### src/rtl/multicycle_control_pkg.sv
`default_nettype none
// ============================================================================
// Module : multicycle_pkg
// Brief  : States, opcodes, control-field codes and instruction classes.
// Rev    : 1.0
// ============================================================================
package multicycle_pkg;

  typedef enum logic [3:0] {
    S_FETCH    = 4'd0,
    S_DECODE   = 4'd1,
    S_EXEC     = 4'd2,
    S_MEM_ADDR = 4'd3,
    S_MEM_RD   = 4'd4,
    S_MEM_WR   = 4'd5,
    S_WB_ALU   = 4'd6,
    S_WB_MEM   = 4'd7,
    S_BRANCH   = 4'd8,
    S_JUMP     = 4'd9,
    S_TRAP     = 4'd10
  } state_t;

  localparam logic [6:0] c_OP_R      = 7'b0110011;
  localparam logic [6:0] c_OP_I      = 7'b0010011;
  localparam logic [6:0] c_OP_LUI    = 7'b0110111;
  localparam logic [6:0] c_OP_LOAD   = 7'b0000011;
  localparam logic [6:0] c_OP_STORE  = 7'b0100011;
  localparam logic [6:0] c_OP_BRANCH = 7'b1100011;
  localparam logic [6:0] c_OP_JAL    = 7'b1101111;
  localparam logic [6:0] c_OP_JALR   = 7'b1100111;

  localparam logic [6:0] c_F7_SUB    = 7'b0100000;

  localparam logic [2:0] c_ALU_ADD   = 3'b000;
  localparam logic [2:0] c_ALU_SUB   = 3'b001;
  localparam logic [2:0] c_ALU_PASSB = 3'b010;

  localparam logic [2:0] c_IMM_I     = 3'd0;
  localparam logic [2:0] c_IMM_B     = 3'd1;
  localparam logic [2:0] c_IMM_S     = 3'd2;
  localparam logic [2:0] c_IMM_J     = 3'd3;
  localparam logic [2:0] c_IMM_U     = 3'd4;

  localparam logic [1:0] c_PC_PLUS4  = 2'b00;
  localparam logic [1:0] c_PC_TARGET = 2'b01;
  localparam logic [1:0] c_PC_ALU    = 2'b10;

  localparam logic [1:0] c_RES_ALU   = 2'b00;
  localparam logic [1:0] c_RES_MEM   = 2'b01;
  localparam logic [1:0] c_RES_PC4   = 2'b10;

  localparam logic [1:0] c_TRAP_NONE    = 2'd0;
  localparam logic [1:0] c_TRAP_ILLEGAL = 2'd1;
  localparam logic [1:0] c_TRAP_TIMEOUT = 2'd2;

  typedef struct packed {
    logic alu_r;
    logic alu_i;
    logic lui;
    logic load;
    logic store;
    logic branch;
    logic jal;
    logic jalr;
    logic illegal;
  } instr_class_t;

  // Only beq/bne are supported; any other funct3 on a branch traps.
  function automatic logic branch_legal(input logic [2:0] f3);
    return (f3 == 3'b000) || (f3 == 3'b001);
  endfunction

  function automatic logic branch_taken(input logic [2:0] f3, input logic zero);
    return ((f3 == 3'b000) && zero) || ((f3 == 3'b001) && !zero);
  endfunction

endpackage
`default_nettype wire

### src/rtl/multicycle_control_if.sv
`default_nettype none
// ============================================================================
// Module : multicycle_control_if
// Brief  : Instruction fields in, datapath control strobes and status out.
// Rev    : 1.0
// ============================================================================
interface multicycle_control_if #(
  parameter int CNT_W = 32
);
  logic [6:0]       op;
  logic [2:0]       funct3;
  logic [6:0]       funct7;
  logic             Zero;
  logic             mem_ready;

  logic             PCWrite;
  logic             IRWrite;
  logic             AdrSrc;
  logic             MemRead;
  logic             MemWrite;
  logic [2:0]       MemSrc;
  logic [1:0]       PCSrc;
  logic [2:0]       ALUControl;
  logic             ALUSrcB;
  logic [2:0]       ImmSrc;
  logic             RegWrite;
  logic [1:0]       ResultSrc;
  logic             instr_done;
  logic [CNT_W-1:0] retired;
  logic             trap;
  logic [1:0]       trap_cause;

  modport master (
    input  op, funct3, funct7, Zero, mem_ready,
    output PCWrite, IRWrite, AdrSrc, MemRead, MemWrite, MemSrc, PCSrc,
           ALUControl, ALUSrcB, ImmSrc, RegWrite, ResultSrc,
           instr_done, retired, trap, trap_cause
  );

  modport slave (
    output op, funct3, funct7, Zero, mem_ready,
    input  PCWrite, IRWrite, AdrSrc, MemRead, MemWrite, MemSrc, PCSrc,
           ALUControl, ALUSrcB, ImmSrc, RegWrite, ResultSrc,
           instr_done, retired, trap, trap_cause
  );
endinterface
`default_nettype wire

### src/rtl/multicycle_control_decode.sv
`default_nettype none
// ============================================================================
// Module : instr_class_decode
// Brief  : Maps the opcode to a one-hot instruction class.
// Rev    : 1.0
// ============================================================================
module instr_class_decode
  import multicycle_pkg::*;
(
  input  wire logic [6:0]   i_op,
  output instr_class_t      o_class
);

  always_comb begin
    o_class = '0;
    case (i_op)
      c_OP_R:      o_class.alu_r   = 1'b1;
      c_OP_I:      o_class.alu_i   = 1'b1;
      c_OP_LUI:    o_class.lui     = 1'b1;
      c_OP_LOAD:   o_class.load    = 1'b1;
      c_OP_STORE:  o_class.store   = 1'b1;
      c_OP_BRANCH: o_class.branch  = 1'b1;
      c_OP_JAL:    o_class.jal     = 1'b1;
      c_OP_JALR:   o_class.jalr    = 1'b1;
      default:     o_class.illegal = 1'b1;
    endcase
  end

endmodule
`default_nettype wire

### src/rtl/multicycle_control.sv
`default_nettype none
// ============================================================================
// Module : multicycle_control
// Brief  : Multi-cycle RV32I-subset control FSM with shared memory port,
//          memory timeout / illegal-opcode trap and retired-instruction count.
// Rev    : 1.0
// ============================================================================
module multicycle_control
  import multicycle_pkg::*;
#(
  parameter int MEM_TIMEOUT = 16,
  parameter int CNT_W       = 32
) (
  input  wire logic            clk,
  input  wire logic            rst,
  multicycle_control_if.master bus
);

  localparam int WAIT_W = (MEM_TIMEOUT > 0) ? $clog2(MEM_TIMEOUT + 1) : 1;

  state_t              r_state;
  logic [WAIT_W-1:0]   r_wait_cnt;
  logic [CNT_W-1:0]    r_retired;
  logic                r_trap;
  logic [1:0]          r_cause;

  state_t              w_next_state;
  logic [1:0]          w_next_cause;
  instr_class_t        w_cls;
  logic                w_timeout_hit;
  logic                w_timeout;
  logic                w_wait_state;
  logic                w_retire;
  logic                w_br_legal;
  logic                w_taken;

  logic                w_pcwrite, w_irwrite, w_adrsrc, w_memread, w_memwrite;
  logic                w_alusrcb, w_regwrite;
  logic [1:0]          w_pcsrc, w_resultsrc;
  logic [2:0]          w_aluctl, w_immsrc;

  instr_class_decode u_decode (
    .i_op    (bus.op),
    .o_class (w_cls)
  );

  if (MEM_TIMEOUT > 0) begin : g_timeout
    assign w_timeout_hit = (r_wait_cnt == WAIT_W'(MEM_TIMEOUT - 1));
  end else begin : g_no_timeout
    assign w_timeout_hit = 1'b0;
  end

  assign w_wait_state = (r_state == S_FETCH) || (r_state == S_MEM_RD) ||
                        (r_state == S_MEM_WR);
  // A ready in the final allowed wait cycle still completes the access.
  assign w_timeout    = w_timeout_hit && !bus.mem_ready;
  assign w_br_legal   = branch_legal(bus.funct3);
  assign w_taken      = branch_taken(bus.funct3, bus.Zero);

  assign w_retire = (r_state == S_WB_ALU) || (r_state == S_WB_MEM) ||
                    (r_state == S_JUMP) ||
                    ((r_state == S_BRANCH) && w_br_legal) ||
                    ((r_state == S_MEM_WR) && bus.mem_ready);

  always_comb begin
    w_next_state = r_state;
    w_next_cause = c_TRAP_ILLEGAL;
    case (r_state)
      S_FETCH: begin
        if (bus.mem_ready) begin
          w_next_state = S_DECODE;
        end else if (w_timeout) begin
          w_next_state = S_TRAP;
          w_next_cause = c_TRAP_TIMEOUT;
        end
      end
      S_DECODE: begin
        if (w_cls.alu_r || w_cls.alu_i || w_cls.lui) w_next_state = S_EXEC;
        else if (w_cls.load || w_cls.store)          w_next_state = S_MEM_ADDR;
        else if (w_cls.branch)                       w_next_state = S_BRANCH;
        else if (w_cls.jal || w_cls.jalr)            w_next_state = S_JUMP;
        else                                         w_next_state = S_TRAP;
      end
      S_EXEC:     w_next_state = S_WB_ALU;
      S_MEM_ADDR: w_next_state = w_cls.load ? S_MEM_RD : S_MEM_WR;
      S_MEM_RD, S_MEM_WR: begin
        if (bus.mem_ready) begin
          w_next_state = (r_state == S_MEM_RD) ? S_WB_MEM : S_FETCH;
        end else if (w_timeout) begin
          w_next_state = S_TRAP;
          w_next_cause = c_TRAP_TIMEOUT;
        end
      end
      S_WB_ALU, S_WB_MEM, S_JUMP: w_next_state = S_FETCH;
      S_BRANCH:   w_next_state = w_br_legal ? S_FETCH : S_TRAP;
      S_TRAP:     w_next_state = S_TRAP;
      default:    w_next_state = S_FETCH;
    endcase
  end

  always_ff @(posedge clk) begin
    if (rst) begin
      r_state    <= S_FETCH;
      r_wait_cnt <= '0;
      r_retired  <= '0;
      r_trap     <= 1'b0;
      r_cause    <= c_TRAP_NONE;
    end else begin
      r_state <= w_next_state;
      if (w_next_state != r_state) begin
        r_wait_cnt <= '0;
      end else if (w_wait_state && !bus.mem_ready) begin
        r_wait_cnt <= r_wait_cnt + WAIT_W'(1);
      end
      if (w_retire) begin
        r_retired <= r_retired + CNT_W'(1);
      end
      if ((w_next_state == S_TRAP) && (r_state != S_TRAP)) begin
        r_trap  <= 1'b1;
        r_cause <= w_next_cause;
      end
    end
  end

  always_comb begin
    w_pcwrite   = 1'b0;
    w_irwrite   = 1'b0;
    w_adrsrc    = 1'b0;
    w_memread   = 1'b0;
    w_memwrite  = 1'b0;
    w_alusrcb   = 1'b0;
    w_regwrite  = 1'b0;
    w_pcsrc     = c_PC_PLUS4;
    w_resultsrc = c_RES_ALU;
    w_aluctl    = c_ALU_ADD;
    w_immsrc    = c_IMM_I;
    if (!rst) begin
      case (r_state)
        S_FETCH: begin
          w_memread = 1'b1;
          w_irwrite = bus.mem_ready;
          w_pcwrite = bus.mem_ready;
        end
        S_EXEC: begin
          w_alusrcb = !w_cls.alu_r;
          if (w_cls.lui)                                   w_aluctl = c_ALU_PASSB;
          else if (w_cls.alu_r && bus.funct7 == c_F7_SUB)  w_aluctl = c_ALU_SUB;
          w_immsrc  = w_cls.lui ? c_IMM_U : c_IMM_I;
        end
        S_MEM_ADDR: begin
          w_alusrcb = 1'b1;
          w_immsrc  = w_cls.store ? c_IMM_S : c_IMM_I;
        end
        S_MEM_RD: begin
          w_adrsrc  = 1'b1;
          w_memread = 1'b1;
        end
        S_MEM_WR: begin
          w_adrsrc   = 1'b1;
          w_memwrite = 1'b1;
        end
        S_WB_ALU: begin
          w_regwrite  = 1'b1;
          w_resultsrc = c_RES_ALU;
        end
        S_WB_MEM: begin
          w_regwrite  = 1'b1;
          w_resultsrc = c_RES_MEM;
        end
        S_BRANCH: begin
          w_aluctl = c_ALU_SUB;
          w_immsrc = c_IMM_B;
          w_pcsrc  = c_PC_TARGET;
          w_pcwrite = w_taken;
        end
        S_JUMP: begin
          w_pcwrite   = 1'b1;
          w_regwrite  = 1'b1;
          w_resultsrc = c_RES_PC4;
          if (w_cls.jalr) begin
            w_pcsrc   = c_PC_ALU;
            w_alusrcb = 1'b1;
            w_immsrc  = c_IMM_I;
          end else begin
            w_pcsrc   = c_PC_TARGET;
            w_immsrc  = c_IMM_J;
          end
        end
        default: ;
      endcase
    end
  end

  assign bus.PCWrite    = w_pcwrite;
  assign bus.IRWrite    = w_irwrite;
  assign bus.AdrSrc     = w_adrsrc;
  assign bus.MemRead    = w_memread;
  assign bus.MemWrite   = w_memwrite;
  assign bus.MemSrc     = rst ? 3'b000 : bus.funct3;
  assign bus.PCSrc      = w_pcsrc;
  assign bus.ALUControl = w_aluctl;
  assign bus.ALUSrcB    = w_alusrcb;
  assign bus.ImmSrc     = w_immsrc;
  assign bus.RegWrite   = w_regwrite;
  assign bus.ResultSrc  = w_resultsrc;
  assign bus.instr_done = w_retire && !rst;
  assign bus.retired    = rst ? '0 : r_retired;
  assign bus.trap       = r_trap && !rst;
  assign bus.trap_cause = rst ? c_TRAP_NONE : r_cause;

endmodule
`default_nettype wire

### src/flat_wrapper.sv
// flat-port wrapper written by rule: the top's interface ports become plain ports
module multicycle_control_flat import multicycle_pkg::*;
#(
  parameter int MEM_TIMEOUT = 16,
  parameter int CNT_W       = 32
)
  (clk, rst, bus_op, bus_funct3, bus_funct7, bus_Zero, bus_mem_ready, bus_PCWrite, bus_IRWrite, bus_AdrSrc, bus_MemRead, bus_MemWrite, bus_MemSrc, bus_PCSrc, bus_ALUControl, bus_ALUSrcB, bus_ImmSrc, bus_RegWrite, bus_ResultSrc, bus_instr_done, bus_retired, bus_trap, bus_trap_cause);
  multicycle_control_if #(.CNT_W(CNT_W)) bus_i ();
  input  wire logic clk;
  input  wire logic rst;
  input wire logic [$bits(bus_i.op)-1:0] bus_op;
  input wire logic [$bits(bus_i.funct3)-1:0] bus_funct3;
  input wire logic [$bits(bus_i.funct7)-1:0] bus_funct7;
  input wire logic [$bits(bus_i.Zero)-1:0] bus_Zero;
  input wire logic [$bits(bus_i.mem_ready)-1:0] bus_mem_ready;
  output wire logic [$bits(bus_i.PCWrite)-1:0] bus_PCWrite;
  output wire logic [$bits(bus_i.IRWrite)-1:0] bus_IRWrite;
  output wire logic [$bits(bus_i.AdrSrc)-1:0] bus_AdrSrc;
  output wire logic [$bits(bus_i.MemRead)-1:0] bus_MemRead;
  output wire logic [$bits(bus_i.MemWrite)-1:0] bus_MemWrite;
  output wire logic [$bits(bus_i.MemSrc)-1:0] bus_MemSrc;
  output wire logic [$bits(bus_i.PCSrc)-1:0] bus_PCSrc;
  output wire logic [$bits(bus_i.ALUControl)-1:0] bus_ALUControl;
  output wire logic [$bits(bus_i.ALUSrcB)-1:0] bus_ALUSrcB;
  output wire logic [$bits(bus_i.ImmSrc)-1:0] bus_ImmSrc;
  output wire logic [$bits(bus_i.RegWrite)-1:0] bus_RegWrite;
  output wire logic [$bits(bus_i.ResultSrc)-1:0] bus_ResultSrc;
  output wire logic [$bits(bus_i.instr_done)-1:0] bus_instr_done;
  output wire logic [$bits(bus_i.retired)-1:0] bus_retired;
  output wire logic [$bits(bus_i.trap)-1:0] bus_trap;
  output wire logic [$bits(bus_i.trap_cause)-1:0] bus_trap_cause;
  assign bus_i.op = bus_op;
  assign bus_i.funct3 = bus_funct3;
  assign bus_i.funct7 = bus_funct7;
  assign bus_i.Zero = bus_Zero;
  assign bus_i.mem_ready = bus_mem_ready;
  assign bus_PCWrite = bus_i.PCWrite;
  assign bus_IRWrite = bus_i.IRWrite;
  assign bus_AdrSrc = bus_i.AdrSrc;
  assign bus_MemRead = bus_i.MemRead;
  assign bus_MemWrite = bus_i.MemWrite;
  assign bus_MemSrc = bus_i.MemSrc;
  assign bus_PCSrc = bus_i.PCSrc;
  assign bus_ALUControl = bus_i.ALUControl;
  assign bus_ALUSrcB = bus_i.ALUSrcB;
  assign bus_ImmSrc = bus_i.ImmSrc;
  assign bus_RegWrite = bus_i.RegWrite;
  assign bus_ResultSrc = bus_i.ResultSrc;
  assign bus_instr_done = bus_i.instr_done;
  assign bus_retired = bus_i.retired;
  assign bus_trap = bus_i.trap;
  assign bus_trap_cause = bus_i.trap_cause;
  multicycle_control #(.MEM_TIMEOUT(MEM_TIMEOUT), .CNT_W(CNT_W)) u_core (.clk(clk), .rst(rst), .bus(bus_i));
endmodule
### config.mk
export PLATFORM = ihp-sg13g2
export DESIGN_NAME = multicycle_control_flat
export DESIGN_NICKNAME = d
export VERILOG_FILES = /design/src/rtl/multicycle_control_pkg.sv /design/src/rtl/multicycle_control_if.sv /design/src/rtl/multicycle_control_decode.sv /design/src/rtl/multicycle_control.sv /design/src/flat_wrapper.sv
export SDC_FILE = /design/constraint.sdc
export NUM_CORES = 1
export LEC_CHECK = 0
export ABC_AREA = 1
export BUFFER_PORTS_ARGS = -buffer_cell sg13g2_buf_2
export CAP_MARGIN = 10
export CELL_PAD_IN_SITES_DETAIL_PLACEMENT = 1
export CELL_PAD_IN_SITES_GLOBAL_PLACEMENT = 1
export CORE_MARGIN = 20
export CORE_UTILIZATION = 37
export DETAILED_ROUTE_END_ITERATION = 16
export PLACE_DENSITY = 0.85
export SKIP_CTS_REPAIR_TIMING = 1
export SLEW_MARGIN = 40
export SYNTH_ARGS = -nofsm -noshare
export SYNTH_HDL_FRONTEND = slang
export SYNTH_SLANG_ARGS = --single-unit
### constraint.sdc
create_clock -name clk -period 1.5 [get_ports clk]
set_input_delay 0.075 -clock clk [delete_from_list [all_inputs] [get_ports clk]]
set_output_delay 0.075 -clock clk [all_outputs]
set_load 0.01 [all_outputs]
==> impl_results.rst <==
.. list-table::
   :header-rows: 1

   * - Metric
     - Value
   * - RSZ-0062 raised after global routing
     - yes
   * - Via total after detailed routing
     - around 3000
   * - Mapped Area
     - 4880 µm²
   * - Area delta synth->final
     - 36.5%
   * - Type of the worst setup path
     - reg -> reg
   * - Number of placed I/O pins
     - between 70 and 80
   * - Total gr overflow
     - 0
   * - Slew Limit Headroom
     - between 80 and 90%
   * - Main area contributors after synthesis
     - sg13g2_dfrbpq_1, sg13g2_nor2_1, sg13g2_nor3_1, sg13g2_inv_1, sg13g2_nand2_1
   * - Cells after synthesis
     - 379
   * - RePlAce Congestion
     - 0.577
   * - Class of the most critical hold timing path
     - in -> reg
   * - Timing-limited maximum frequency
     - 0.610 GHz
   * - Synth warn
     - 1
   * - Clock transition at the register clock pins on the worst setup and hold paths after CTS
     - about 0.05 ns
   * - Drc violations
     - 0
   * - Clock network latency to the later pin of the worst-skew pair
     - around 0.23 ns
   * - Number of max-fanout violations in the final report
     - 0
   * - GRT Total Usage
     - between 6 and 7%
   * - Final Routed Wirelength
     - 13000 µm
   * - Cell count of the worst hold path
     - 3
   * - DR vias/cell
     - 5.21
   * - Die span in y
     - between 150 and 200 µm
   * - Share of cells above drive strength 1
     - a little under a quarter
   * - Nets@finish
     - 596
   * - Total power divided by cell area
     - roughly 460 nW/µm²
   * - Core region area
     - about 13000 µm²
   * - Total negative slack
     - -0.461 ns
   * - Leading cell types by count after synthesis
     - sg13g2_nor2_1, sg13g2_inv_1, sg13g2_dfrbpq_1
   * - Data arrival, critical path
     - ~1.8 ns
   * - Share of the synthesized area in the top cell type
     - 44.2%
   * - Worst path max stage delay
     - between 0.2 and 0.25 ns
   * - Count of endpoints failing setup in the final report
     - 9
   * - Synth area leader
     - sg13g2_dfrbpq_1
   * - Clock buffer depth
     - 2
   * - Number of max-cap violations
     - 0
   * - Diodes inserted
     - 0
   * - Min Clock Period, post-route
     - about 1.6 ns
   * - Outcome
     - finished with violations
   * - Standard cell with the maximum stage delay on the critical path
     - sg13g2_dfrbpq_2
   * - Via count of the first global-routing pass
     - between 3000 and 4000
   * - Clock network fraction of total power
     - about 16%
   * - Type of element launching the critical path
     - register
   * - Number of unique standard cell types used by synthesis
     - 29
   * - Power share of the sequential group
     - between 50% and 60%
   * - Switching portion of total power
     - 26.1%
   * - Die Wd
     - roughly 150 µm
   * - Metal3 Track Usage GR
     - roughly 11%
   * - Max-slew violation count
     - 0
   * - Synth Flop Type
     - sg13g2_dfrbpq_1
   * - Leakage
     - ~320 nW
   * - DR WL/cell
     - approximately 22 µm
   * - Maximum net fanout on the critical path
     - 5
   * - Row count
     - 29
   * - Pin count of the biggest net entering global routing
     - 9
   * - CP Capture Type
     - register
   * - Number of buffers added by the clock tree synthesis step
     - 9
   * - Root cell of the clock tree
     - sg13g2_buf_4
   * - Relative contribution of combinational cells to total power
     - a little over a quarter
   * - CTS tree
     - built
   * - Minimum hold slack
     - ~0.17 ns
   * - Sequential share of the synthesized area
     - 44.2%
   * - Detailed-placement wirelength estimate
     - roughly 10000 µm
   * - Wire length of the first global-routing pass
     - about 19000 µm
   * - Period utilisation layout
     - 109%
   * - DRT antenna net count
     - 0
   * - Metal2 global-route usage
     - between 10% and 20%
   * - Final clock skew
     - between 0.006 and 0.007 ns
   * - Area enclosed by the die boundary
     - around 24000 µm²
   * - Clock Sinks
     - 44
   * - VDD IR-drop max
     - ~6700 µV
   * - Final worst-path setup slack
     - -0.139 ns
   * - Number of fill cells in the layout
     - approximately 1000
   * - Data required time of the worst path
     - around 1.6 ns
   * - Least-Margin Pin Slew
     - 0.335 ns
   * - Num tapcells
     - 0
   * - Initial core utilization
     - 38.9%
   * - Pre-antenna DRT Iters
     - 6
   * - Failing checks
     - setup timing
   * - Worst-case reg-to-reg path depth
     - 12
   * - Mean area per synthesized cell
     - between 10 and 15 µm²
   * - Final Hold Viols
     - 0
   * - Series of cell instances along the critical path
     - inv_4 > nand2_2 > nor2_2 > nand2_1 > nand3_1 > nand4_1 > nor3_2 > nand4_1 > nor3_2 > nand3_1 > nand2_1 > nor2b_2
   * - Most Crowded Layer GR
     - Metal2
   * - NetSw
     - around 0.8 mW
   * - Internal power consumption
     - about 2.3 mW
   * - Dominant cell by count in the synthesized netlist
     - sg13g2_nor2_1
   * - Deepest level of the CTS H-tree
     - 3
   * - Synthesized flop and latch total
     - 44
   * - Count of port buffers added during placement
     - 75
   * - Metal4 demand-to-capacity share in global routing
     - 0.0576%
   * - Initial antenna violation count
     - 0
   * - DRT iter0 DRCs
     - roughly 130
area by class of cell:
cell class	count	area [µm²]	area share, %
Clock buffer	9	131	1.96
Clock inverter	4	21.8	0.327
Inverter	61	345	5.18
Multi-Input combinational cell	259	2380	35.7
Sequential cell	44	2160	32.5
Tie cell	45	327	4.91
Timing Repair Buffer	155	1290	19.4
flip-flops by register name (all words and copies together) (netlist names):
signal             count
u_core.r_retired      32
u_core.r_trap          1
u_core.r_cause         2
u_core.r_state         4
u_core.r_wait_cnt      5
worst max-delay path: cells and delay by family, from the launching register on:
family / cells / cell delay, ns
buffers and inverters: 1 / 0.04
flip-flops: 1 / 0.21
AND/OR/NAND/NOR: 11 / 1.26
per-layer routing:
layer / wire length, µm / vias to the layer above
Metal2: 7280 / 1361
Metal3: 5430 / 43
Metal1: - / 1604
Metal5: 0 / -
Metal4: 255 / 0
stage by stage:
step / instances / setup WS [ns] / power, mW / utilization [%] / area (µm²)
floorplan: 422 / -0.0757 / 2.19 / - / 5190
global placement: 549 / 0.00534 / 2.48 / 49.8 / 6240
detailed placement: 549 / -0.126 / 2.50 / 49.8 / 6240
CTS: 562 / -0.160 / 3.00 / 51.1 / 6390
global route: 577 / -0.318 / 3.22 / 53.1 / 6660
finish: 577 / -0.139 / 3.08 / 53.1 / 6660
cells by family after synthesis:
kind of cell / share of synthesized area, %
AOI/OAI and AO/OA: 6.58
DFF: 44.2
buffers and inverters: 9.15
and+or+nand+nor: 38.6
other: 0.298
xor gates and xnor gates: 1.19
power by group through the flow:
stage	logic, mW	clock network (mW)	registers, mW
after global placement	0.733	0	1.75
after floorplan	0.440	0	1.75
after detailed placement	0.752	0	1.75
after CTS	0.755	0.518	1.73
final	0.844	0.501	1.74
after global routing	0.923	0.557	1.74
worst paths after layout:
check,start,to,slack [ns]
worst max-delay path,u_core.r_state[3]$_SDFF_PP0_,u_core.r_retired[29]$_SDFFE_PP0P_,-0.14
worst min-delay path,rst,u_core.r_state[0]$_SDFF_PP0_,0.17
worst max register to register,u_core.r_state[3]$_SDFF_PP0_,u_core.r_retired[29]$_SDFFE_PP0P_,-0.14
worst min register to register,u_core.r_trap$_SDFFE_PP0P_,u_core.r_trap$_SDFFE_PP0P_,0.30
cells in the final DEF, fill, tap and decap left out, types with 3 or more instances in the layout:
| cell type | synthesis | routed |
|---|---|---|
| sg13g2_nand4_1 | 8 | 8 |
| sg13g2_nand2b_1 | 4 | 4 |
| sg13g2_nand2_2 | 2 | 6 |
| sg13g2_buf_2 | 0 | 79 |
| sg13g2_tiehi | 1 | 44 |
| sg13g2_a21oi_1 | 18 | 17 |
| sg13g2_nand3_1 | 17 | 17 |
| sg13g2_dfrbpq_2 | 0 | 3 |
| sg13g2_inv_2 | 2 | 4 |
| sg13g2_a221oi_1 | 4 | 4 |
| sg13g2_and3_1 | 4 | 4 |
| sg13g2_dfrbpq_1 | 44 | 41 |
| sg13g2_nor3_2 | 2 | 8 |
| sg13g2_nor3_1 | 36 | 30 |
| sg13g2_buf_4 | 0 | 10 |
| sg13g2_nor2_1 | 89 | 78 |
| sg13g2_nand2_1 | 35 | 31 |
| sg13g2_inv_1 | 59 | 60 |
| sg13g2_o21ai_1 | 7 | 7 |
| sg13g2_xnor2_1 | 3 | 3 |
| sg13g2_nor2_2 | 2 | 13 |
| sg13g2_buf_1 | 12 | 74 |
| sg13g2_nor2b_1 | 14 | 13 |
| sg13g2_nor4_1 | 7 | 6 |
(Power assumes the default switching activity.)
